**src/rtl/vec_mem_sequencer.sv**
```systemverilog
// Vector memory-stage sequencer: serialises vector loads/stores onto one RAM port.
// Optional signed lane stride via `define VMEM_STRIDE_EN (unit stride otherwise).
module vec_mem_sequencer #(
  parameter int DATA_WIDTH = 16,
  parameter int LANES      = 16,
  parameter int ADDR_WIDTH = 19
) (
  input  logic                             clk,
  input  logic                             rst,
  input  logic                             req_valid,
  input  logic                             req_vector,
  input  logic                             req_write,
  input  logic [ADDR_WIDTH-1:0]            req_addr,
  input  logic [DATA_WIDTH-1:0]            req_sdata,
  input  logic [LANES-1:0][DATA_WIDTH-1:0] req_vdata,
`ifdef VMEM_STRIDE_EN
  input  logic [ADDR_WIDTH-1:0]            req_stride,
`endif
  output logic [ADDR_WIDTH-1:0]            mem_addr,
  output logic [DATA_WIDTH-1:0]            mem_wdata,
  output logic                             mem_we,
  input  logic [DATA_WIDTH-1:0]            mem_rdata,
  output logic [DATA_WIDTH-1:0]            sload_data,
  output logic [LANES-1:0][DATA_WIDTH-1:0] vload_data,
  output logic                             vload_valid,
  output logic                             stall,
  output logic                             busy
);

  localparam int CW = $clog2(LANES);

  typedef enum logic [2:0] {
    S_IDLE,
    S_STORE,
    S_LOAD,
    S_DRAIN,
    S_DONE
  } state_t;

  state_t                           r_state;
  state_t                           w_next;
  logic [CW-1:0]                    r_cnt;
  logic [ADDR_WIDTH-1:0]            r_addr;
  logic [LANES-1:0][DATA_WIDTH-1:0] r_vdata;
  logic [LANES-1:0][DATA_WIDTH-1:0] r_vload;
  logic                             r_pend;
  logic [CW-1:0]                    r_pidx;
  logic [ADDR_WIDTH-1:0]            w_stride;
  logic                             w_last;
  logic                             w_accept;

`ifdef VMEM_STRIDE_EN
  logic [ADDR_WIDTH-1:0]            r_stride;
  assign w_stride = r_stride;
`else
  assign w_stride = ADDR_WIDTH'(1);
`endif

  assign w_last      = (r_cnt == CW'(LANES - 1));
  assign w_accept    = (r_state == S_IDLE) & req_valid & req_vector;
  assign busy        = (r_state != S_IDLE);
  assign vload_valid = (r_state == S_DONE);
  assign vload_data  = r_vload;
  assign sload_data  = mem_rdata;

  // Next-state and RAM/stall outputs; IDLE outputs are masked while reset is held
  always_comb begin
    w_next    = r_state;
    mem_addr  = req_addr;
    mem_wdata = req_sdata;
    mem_we    = 1'b0;
    stall     = 1'b0;
    unique case (r_state)
      S_IDLE: begin
        mem_we = rst & req_valid & req_write & ~req_vector;
        stall  = rst & w_accept;
        if (w_accept) begin
          w_next = req_write ? S_STORE : S_LOAD;
        end
      end
      S_STORE: begin
        mem_addr  = r_addr;
        mem_wdata = r_vdata[r_cnt];
        mem_we    = 1'b1;
        stall     = ~w_last;
        if (w_last) begin
          w_next = S_IDLE;
        end
      end
      S_LOAD: begin
        mem_addr = r_addr;
        stall    = 1'b1;
        if (w_last) begin
          w_next = S_DRAIN;
        end
      end
      S_DRAIN: begin
        stall  = 1'b1;
        w_next = S_DONE;
      end
      S_DONE: begin
        w_next = S_IDLE;
      end
      default: begin
        w_next = S_IDLE;
      end
    endcase
  end

  // State register
  always_ff @(posedge clk or negedge rst) begin
    if (!rst) begin
      r_state <= S_IDLE;
    end else begin
      r_state <= w_next;
    end
  end

  // Request capture, lane walk and load-lane collection one cycle after issue
  always_ff @(posedge clk or negedge rst) begin
    if (!rst) begin
      r_cnt   <= '0;
      r_addr  <= '0;
      r_vdata <= '0;
      r_vload <= '0;
      r_pend  <= 1'b0;
      r_pidx  <= '0;
`ifdef VMEM_STRIDE_EN
      r_stride <= '0;
`endif
    end else begin
      r_pend <= 1'b0;
      if (r_pend) begin
        r_vload[r_pidx] <= mem_rdata;
      end
      if (w_accept) begin
        r_addr  <= req_addr;
        r_vdata <= req_vdata;
        r_cnt   <= '0;
`ifdef VMEM_STRIDE_EN
        r_stride <= req_stride;
`endif
      end else if (r_state == S_STORE || r_state == S_LOAD) begin
        r_addr <= r_addr + w_stride;
        r_cnt  <= w_last ? '0 : r_cnt + CW'(1);
        if (r_state == S_LOAD) begin
          r_pend <= 1'b1;
          r_pidx <= r_cnt;
        end
      end
    end
  end

endmodule

```
**config.mk**
```make
export PLATFORM = asap7
export DESIGN_NAME = vec_mem_sequencer
export DESIGN_NICKNAME = d
export VERILOG_FILES = /design/src/rtl/vec_mem_sequencer.sv
export SDC_FILE = /design/constraint.sdc
export NUM_CORES = 1
export LEC_CHECK = 0
export BUFFER_PORTS_ARGS = -buffer_cell BUFx2_ASAP7_75t_R
export CAP_MARGIN = 20
export CORE_ASPECT_RATIO = 2
export CORE_UTILIZATION = 45
export CORNER = TC
export DETAILED_ROUTE_END_ITERATION = 8
export PLACE_DENSITY = 0.8
export SYNTH_ARGS = -nofsm -noshare
export SYNTH_HDL_FRONTEND = slang
export SYNTH_SLANG_ARGS = --single-unit
```
**constraint.sdc**
```tcl
# times in ps, capacitances in fF
create_clock -name clk -period 745 [get_ports clk]
set_clock_uncertainty 5 [all_clocks]
set_input_delay 186.25 -clock clk [delete_from_list [all_inputs] [get_ports clk]]
set_output_delay 186.25 -clock clk [all_outputs]
set_load 0.5 [all_outputs]
```
# Yosys cells after proc, flatten, opt, wreduce, memory -nomap -nowiden

Cells that the tools add are included.

Add/subtract/negate cells: 2
Magnitude comparators: 3
Equality and inequality tests: 8
Muxes and demuxes: 22
Bitwise gates (word level): 9
Reductions and logical operators: 9

Operator list:

| kind                    | number |
|---|---|
| $bwmux W256             | 1 |
| $bmux W16 S4            | 1 |
| $demux W16 S4           | 1 |
| $mux W19                | 3 |
| $mux W16                | 3 |
| $add A19 B1 Y19 const B | 1 |
| $mux W4                 | 3 |
| $pmux W3 S4             | 1 |
| $lt A4 B5 Y1 const B    | 2 |
| $mux W3                 | 3 |
| $and A1 B1 Y1           | 6 |
| $eq A3 B2 Y1 const B    | 2 |
| $ne A2 B2 Y1 const B    | 3 |
| $reduce_and A3 Y1       | 2 |
| $add A4 B1 Y4 const B   | 1 |
| $eq A4 B4 Y1 const B    | 1 |
| $ge A4 B1 Y1 const B    | 1 |
| $reduce_or A2 Y1        | 2 |
| $eq A3 B1 Y1 const B    | 1 |
| $eq A3 B3 Y1 const B    | 1 |
| $logic_not A3 Y1        | 1 |
| $mux W1                 | 3 |
| $not A1 Y1              | 3 |
| $pmux W1 S3             | 1 |
| other kinds (6)         | 6 |

Register bits after elaboration: 543
Input port bits: 312
Output and inout bits: 311
Word-level logic and storage cells: 90

# Depth between registers and ports, before layout

Gate-level depths: netlist of the first run.

Depth after elaboration: 5
Gate-level depth with buffers: 8
Mapped depth without buffers: 5

# Worst setup path before layout of the first run

OpenSTA, ideal clock, no wires.

Path type: input to output
Start: in req_vector
End: out stall
Arrival time: 323.1 ps
Required time: 553.8 ps
Slack: 230.7 ps
Stages: 5
Buffers on the path: 3
Path through: AND3x1 > BUFx2 > BUFx2 > BUFx2 > AO22x1

Cells in the longest elaborated chain, start to end: 3

Ends and longest elaborated chain:

| what            | RTL line | source |
|---|---|---|
| start, declared | 11       | `input logic req_vector,` |
| $and A1 B1 Y1   | 60       | `assign w_accept = (r_state == S_IDLE) & req_valid & req_vector;` |
| $and A1 B1 Y1   | 76       | `stall = rst & w_accept;` |
| $pmux W1 S3     | 73       | `unique case (r_state)` |
| end, declared   | 26       | `output logic stall,` |

No other way between the ends.

# Worst setup path after layout of the first run

Start: reg r_cnt[0]
End: out mem_wdata[2]

Cells in the longest elaborated chain, start to end: 3

Ends and longest elaborated chain:

| what                           | RTL line | source |
|---|---|---|
| start, declared                | 42       | `logic [CW-1:0] r_cnt;` |
| start signal, assigned         | 145      | `r_cnt <= w_last ? '0 : r_cnt + CW'(1);` |
| $bmux W16 S4                   | 83       | `mem_wdata = r_vdata[r_cnt];` |
| $mux W16 (not written as such) | 83       |  |
| $mux W16                       | 73       |  |
| end, declared                  | 20       | `output logic [DATA_WIDTH-1:0] mem_wdata,` |

No other way between the ends. The select of a mux whose other input is x is not followed.

==> results of run 1 <==
-- flip-flops by register name, summed over array words and instances, names as in the netlist --
| name | flops |
|---|---|
| r_addr | 19 |
| r_cnt | 4 |
| r_pend | 1 |
| r_pidx | 4 |
| r_state | 3 |
| r_vdata | 256 |
| vload_data | 256 |
-- layout make-up --
class	count	area [um^2]	area share [%]
sequential	543	206	44.6
multi-input combinational	1567	147	31.9
timing repair buffer	654	49.7	10.8
tie	543	23.8	5.15
inverter	343	15.0	3.26
clock buffer	38	10.1	2.18
tap	304	8.86	1.92
clock inverter	9	0.919	0.199
-- cell families (layout without fill, tap and decap cells) --
group           after synthesis  count (layout)
flops                       543             543
xor+xnor                     11              11
compound gates              817             817
simple gates                739             739
buf+inv                     546            1044
other cells                   1             543
-- cell usage after synthesis (all sizes together) --
cell       count  share of area [%]
DFFASRHQN    543                 54
AO21         500                 11
INV          343                3.9
NOR2         334                7.6
OA21         219                5.8
BUF          203                4.0
NAND2        190                4.4
AND2         147                3.4
AO221         50                1.9
AND3          24               0.55
OR3           22               0.51
OA211         18               0.55
OA222         16               0.73
OR4            8               0.22
XOR2           7               0.29
OR2            5               0.11
AO22           4               0.14
OAI21          4               0.12
OR5            4               0.12
XNOR2          4               0.17
AO32           3              0.091
AND4           2              0.053
AND5           2              0.061
AO31           1              0.061
AOI21          1              0.030
NAND3          1              0.042
OAI22          1              0.038
TIEHI          1              0.011
-- worst min-delay path by stage --
stage	endpoint	slack, ps	cells after the start
after floorplan	r_vdata[112]	63	2
after global placement	r_vdata[52]	64	2
after detailed placement	r_vdata[83]	65	2
after CTS	r_vdata[83]	64	2
after global routing	r_vdata[117]	66	2
final	r_vdata[59]	64	2
-- worst max-delay path: stages (launching register included) --
cell and delay [ps]:
DFFASRHQNx1 75, BUFx10 46, NAND2x1 69, OA21x2 37, OA222x2 40, AO221x1 29, BUFx2 20
-- power breakdown --
group	leakage (nW)	total (W)	switching, W	internal [W]
Clock	16.7	0.000590	0.000300	0.000290
Sequential	95.2	0.00184	0.000333	0.00150
Combinational	173	0.00208	0.000936	0.00115
-- metrics by stage --
step	cell area, um^2	hold WS, ps	worst slack, ps
4_1_cts	460	64.4	69.8
3_3_place_gp	449	64.3	186
5_1_grt	461	66.1	34.0
6_report	461	64.2	14.0
3_5_place_dp	449	64.7	182
2_1_floorplan	407	62.8	231
-- routing by layer --
layer / global-route usage, % / up-vias
M4: 4.60 / 255
M1: - / 10020
M5: 3.17 / 8
M2: 28.1 / 15145
M3: 26.3 / 2650
M7: 0 / -
M6: 0 / 0
==> results.yml, run 1 <==
route:
  wl_m3_mm: 5.21
  drtIter0Drc: 909
  vias_per_cell: 7.02
  wl_mm: 10.6
  dr_total_vias: 28078
  top_layer_used: "M6"
  first_pass_iters: 5
  ant_nets: 0
  m2Wirelength_mm: 3.09
  wl_per_cell_um: 2.65
  post-route-drc-count: 0
  m4WireLength_mm: 1.88
floorplan:
  num_rows: 152
  start_util_pct: 45.4
  boundaryPins: 623
  die_h_um: 43.3
  die_x_um: 22.6
  die_area_um2: 979
  coreArea_um2: 844
clock_tree:
  cts_setup_buffers: 0
  cts_made_buffers: 26
  ctsHoldBuffers: 0
  clock_path_buffers: 3
  clk_pin_slew_worst_paths_ps: 22
  root_buffer: "BUFx8"
  cts_tree: "built"
  clock_sinks: 543
  insertion_delay_ps: 105
  h-tree-depth: 1
  post_cts_resized: 0
power_and_ir_drop:
  ir_drop_mv: 3.91
  finalPower_w: 0.00451
  power_density_mw_per_mm2: 9780
  leakage_nw: 285
min_path:
  holdCritStartpoint: "r_vdata[59]"
  hp-class: "reg -> reg"
synthesis:
  synth_xor_area_share_pct: 0.460
  synth_seq_area_share_pct: 53.7
  synth_comb_area_leader: "compound AO/OA/AOI/OAI gates"
  syn-cell-area_um2: 383
  synth_cell_types: 34
  synthSimpleGateAreaFrac_pct: 17.0
  synthAdderAreaFrac_pct: 0
  avgSynthCellArea_um2: 0.144
  syn_inst: 2657
  synth_seq_cells: 543
  yosys_warnings: 1
  synth-compound-area-share_pct: 20.9
cells_and_area:
  drive_gt1_share_pct: 30.4
  fillCellCount: 4189
  finalNetCount: 3990
  final_common_cell: "BUFx2"
  fin_cells: 4001
  layout_common_cells: "623 x BUFx2, 543 x DFFASRHQNx1, 543 x TIEHIx1"
  fin_util_pct: 54.6
  n_antenna_cell: 0
  area_growth_pct: 20.4
setup_path:
  cp.arrival_ps: 540
  setup.worst_path.end_class: "primary output"
  rr_endpoint: "r_vdata[88]"
  rrSetupSlack_ps: 226
  r2r_start: "r_state[1]"
  cp.required_ps: 554
  crit_type: "reg -> out"
  start_kind: "register"
  r2r_cells: 6
  critical_path.max_fanout: 146
  endpoint: "mem_wdata[2]"
  critPathLaunch: "r_cnt[0]"
global_route:
  grt_max_degree: 153
  grt_pass1_vias: 24764
  track_usage_pct: 12.7
  grt-ovfl-total: 0
  grt_first_pass_wirelength_mm: 15.3
placed_design:
  dp_hpwl_mm: 7.93
  gp_congestion: 0.589
  dp_cells: 3952
  io_buffer_count: 622
timing:
  slew_violations: 70
  finalHoldViolCount: 0
  rsz0062_at_grt: "no"
  finalCriticalPeriod_ps: 731
  clock.fmax_ghz: 1.37
  slew_headroom_pct: -24.0
  setup_violations: 0
  worst_pin_slew_ps: 397
  setup_tns_ps: 0
  fin_crit_sh_pct: 98.1
run_status:
  violations: "slew limit"
  status: "finished, violations left"
job:
  drv_cap: 0
Note: power is estimated with default switching activity, not from simulation.
==> run 2, diff against run 1 <==
Settings changed: ABC_AREA from default to 1, CAP_MARGIN 20 to 30, CORE_MARGIN from default to 1, PLACE_DENSITY 0.8 to 0.79.
==> run 2 against run 1 <==
  * The flow still finishes with violations (slew limit)
  * Via count is 1.5% higher
  * Area after synthesis is 5.3% higher
  * Sequential power is 12% lower
  * Worst setup slack better by 19 ps
  * Sequential share of layout area is 1.5 points lower
  * Synthesized cell count is 5.9% higher
  * Global-route usage is 0.13 points higher
  * Count of clock-buffer cells in the layout is 2 lower
  * Total power is 8.2% lower
  * Final cell count is 4.0% higher
  * Critical path depth is 1 higher
  * Flip-flop and latch count stayed put
  * Largest cell class unchanged
==> results.yml, run 2 <==
run_status:
  status: "finished, violations left"
  violations: "slew limit"
route:
  post-route-drc-count: 0
  ant_nets: 0
  vias_per_cell: 6.84
  m4WireLength_mm: 1.72
  wl_per_cell_um: 2.68
  drtIter0Drc: 847
  m2Wirelength_mm: 3.28
  first_pass_iters: 4
  wl_m3_mm: 5.65
  top_layer_used: "M6"
  dr_total_vias: 28487
  wl_mm: 11.2
clock_tree:
  root_buffer: "BUFx8"
  clock_path_buffers: 3
  insertion_delay_ps: 106
  h-tree-depth: 1
  clk_pin_slew_worst_paths_ps: 20
  clock_sinks: 543
  cts_tree: "built"
  cts_setup_buffers: 0
  cts_made_buffers: 26
  post_cts_resized: 0
  ctsHoldBuffers: 0
timing:
  finalHoldViolCount: 0
  finalCriticalPeriod_ps: 712
  fin_crit_sh_pct: 95.6
  clock.fmax_ghz: 1.40
  worst_pin_slew_ps: 393
  slew_headroom_pct: -22.8
  whs_ps: 70.6
  setup_violations: 0
  setup_tns_ps: 0
  rsz0062_at_grt: "no"
  slew_violations: 233
setup_path:
  rrSetupSlack_ps: 279
  rr_endpoint: "r_vdata[66]"
  r2r_start: "r_state[0]"
  critical_path.max_fanout: 88
  cp.required_ps: 554
  critPathLaunch: "r_cnt[0]"
  r2r_cells: 5
  cp_slowest_cell: "DFFASRHQNx1"
  crit_chain: "BUFx6f -> NOR2x1 -> OAI21x1 -> AOI21x1 -> OAI21x1 -> AOI21x1 -> BUFx2"
  cp.arrival_ps: 521
  start_kind: "register"
  crit_type: "reg -> out"
  slowest_delay_ps: 103
  path_depth: 7
  endpoint: "mem_wdata[11]"
  setup.worst_path.end_class: "primary output"
  critPathBufInv: 2
  critPathTopFamily: "flip-flops"
power_and_ir_drop:
  leakage_nw: 309
  power_density_mw_per_mm2: 8660
  ir_drop_mv: 3.83
  finalPower_w: 0.00414
cells_and_area:
  final_common_cell: "NOR2x1"
  finalNetCount: 4142
  drive_gt1_share_pct: 24.4
  fin_util_pct: 53.7
  layout_common_cells: "656 x NOR2x1, 624 x BUFx2, 543 x DFFASRHQNx1, 543 x TIEHIx1, 375 x INVx1"
  n_antenna_cell: 0
  area_growth_pct: 18.4
  fin_cells: 4162
floorplan:
  coreArea_um2: 889
  num_rows: 156
  die_x_um: 23.2
  die_area_mm2: 0.00103
  die_h_um: 44.3
  boundaryPins: 623
  start_util_pct: 45.4
synthesis:
  async_reset_ff_share_pct: 100
  synth_area_leaders: "DFFASRHQNx1 51%, NOR2x1 14%, AO21x1 7.9%, AOI21x1 4.9%, AO21x2 4.6%"
  synth_area_leader_cell: "DFFASRHQNx1"
  synth_most_common_cell: "NOR2x1"
  synth_commonest_cells: "656 x NOR2x1, 543 x DFFASRHQNx1, 377 x INVx1"
  syn_inst: 2815
  avgSynthCellArea_um2: 0.143
  synth_top_area_share_pct: 51.0
  synth_seq_area_share_pct: 51.0
  syn-cell-area_um2: 403
  synth_seq_cells: 543
  synth_cell_types: 34
  yosys_warnings: 1
  synth_top_flop_cell: "DFFASRHQNx1"
job:
  drv_cap: 0
global_route:
  grt_pass1_vias: 25390
  grt_max_degree: 124
  grt_first_pass_wirelength_mm: 16.2
  grt-ovfl-total: 0
  track_usage_pct: 12.8
placed_design:
  dp_hpwl_mm: 8.68
  gp_congestion: 0.621
  dp_cells: 4114
  io_buffer_count: 622
min_path:
  hp-class: "reg -> reg"
==> run 2: cell count changes after synthesis, sizes merged, moves of 18 or more <==
cell,before,now
AOI21,1,171
OAI21,4,145
NAND3,1,20
OA211,18,0
NAND2,190,49
AO221,50,1
AO21,500,546
NOR2,334,660
OA21,219,8
INV,343,383
AND2,147,9
==> run 2: per-layer routing <==
metal  global-route usage [%]  up-vias
M7                          0        -
M6                          0        0
M5                       3.82        6
M4                       4.55      255
M3                       27.3     2297
M2                       27.1    15616
M1                          -    10313
==> run 2: stage by stage <==
stage	setup slack (ps)	instance area (um^2)
global route	24.9	478
CTS	56.5	478
floorplan	235	427
detailed placement	175	467
finish	32.9	478
global placement	174	467
==> run 2: how the worst min path moves through the flow <==
| stage | startpoint | end | slack [ps] | depth (start not counted) |
|---|---|---|---|---|
| after floorplan | r_addr[3] | r_addr[3] | 65 | 2 |
| after global placement | r_addr[3] | r_addr[3] | 71 | 1 |
| after detailed placement | r_addr[3] | r_addr[3] | 71 | 1 |
| after CTS | r_addr[3] | r_addr[3] | 70 | 1 |
| after global routing | vload_data[166] | vload_data[166] | 73 | 2 |
| final | r_addr[3] | r_addr[3] | 71 | 1 |
==> run 2: cells by family (layout without fill, tap and decap cells) <==
family	Yosys count	after routing	share of synthesized area (%)
compound gates	876	876	22.1
flops	543	543	51.0
other cells	1	543	0.0108
xor+xnor	9	9	0.358
buf+inv	592	1085	8.80
simple gates	794	794	17.7
==> run 2: final cells by class <==
class / count / area, um^2
flip-flops and latches: 543 / 206
clock inverters: 12 / 1.63
multi-input cells: 1679 / 162
tie cells: 543 / 23.8
well taps: 312 / 9.10
inverters: 383 / 16.9
clock buffers: 36 / 9.52
fillers: 4371 / 412
repair buffers: 654 / 48.9
==> run 2: where the power goes <==
part | switching, W | total (W) | internal, W
Sequential | 0.000347 | 0.00162 | 0.00127
Clock | 0.000305 | 0.000582 | 0.000277
Combinational | 0.00103 | 0.00193 | 0.000904
Total | 0.00168 | 0.00414 | 0.00246
==> run 2: worst reg2reg max path: cells and delay by family, from the launching register on <==
family / cells / stage delay (ps)
AOI/OAI and AO/OA: 1 / 27
buffers and inverters: 1 / 61
DFF: 1 / 89
and+or+nand+nor: 3 / 257
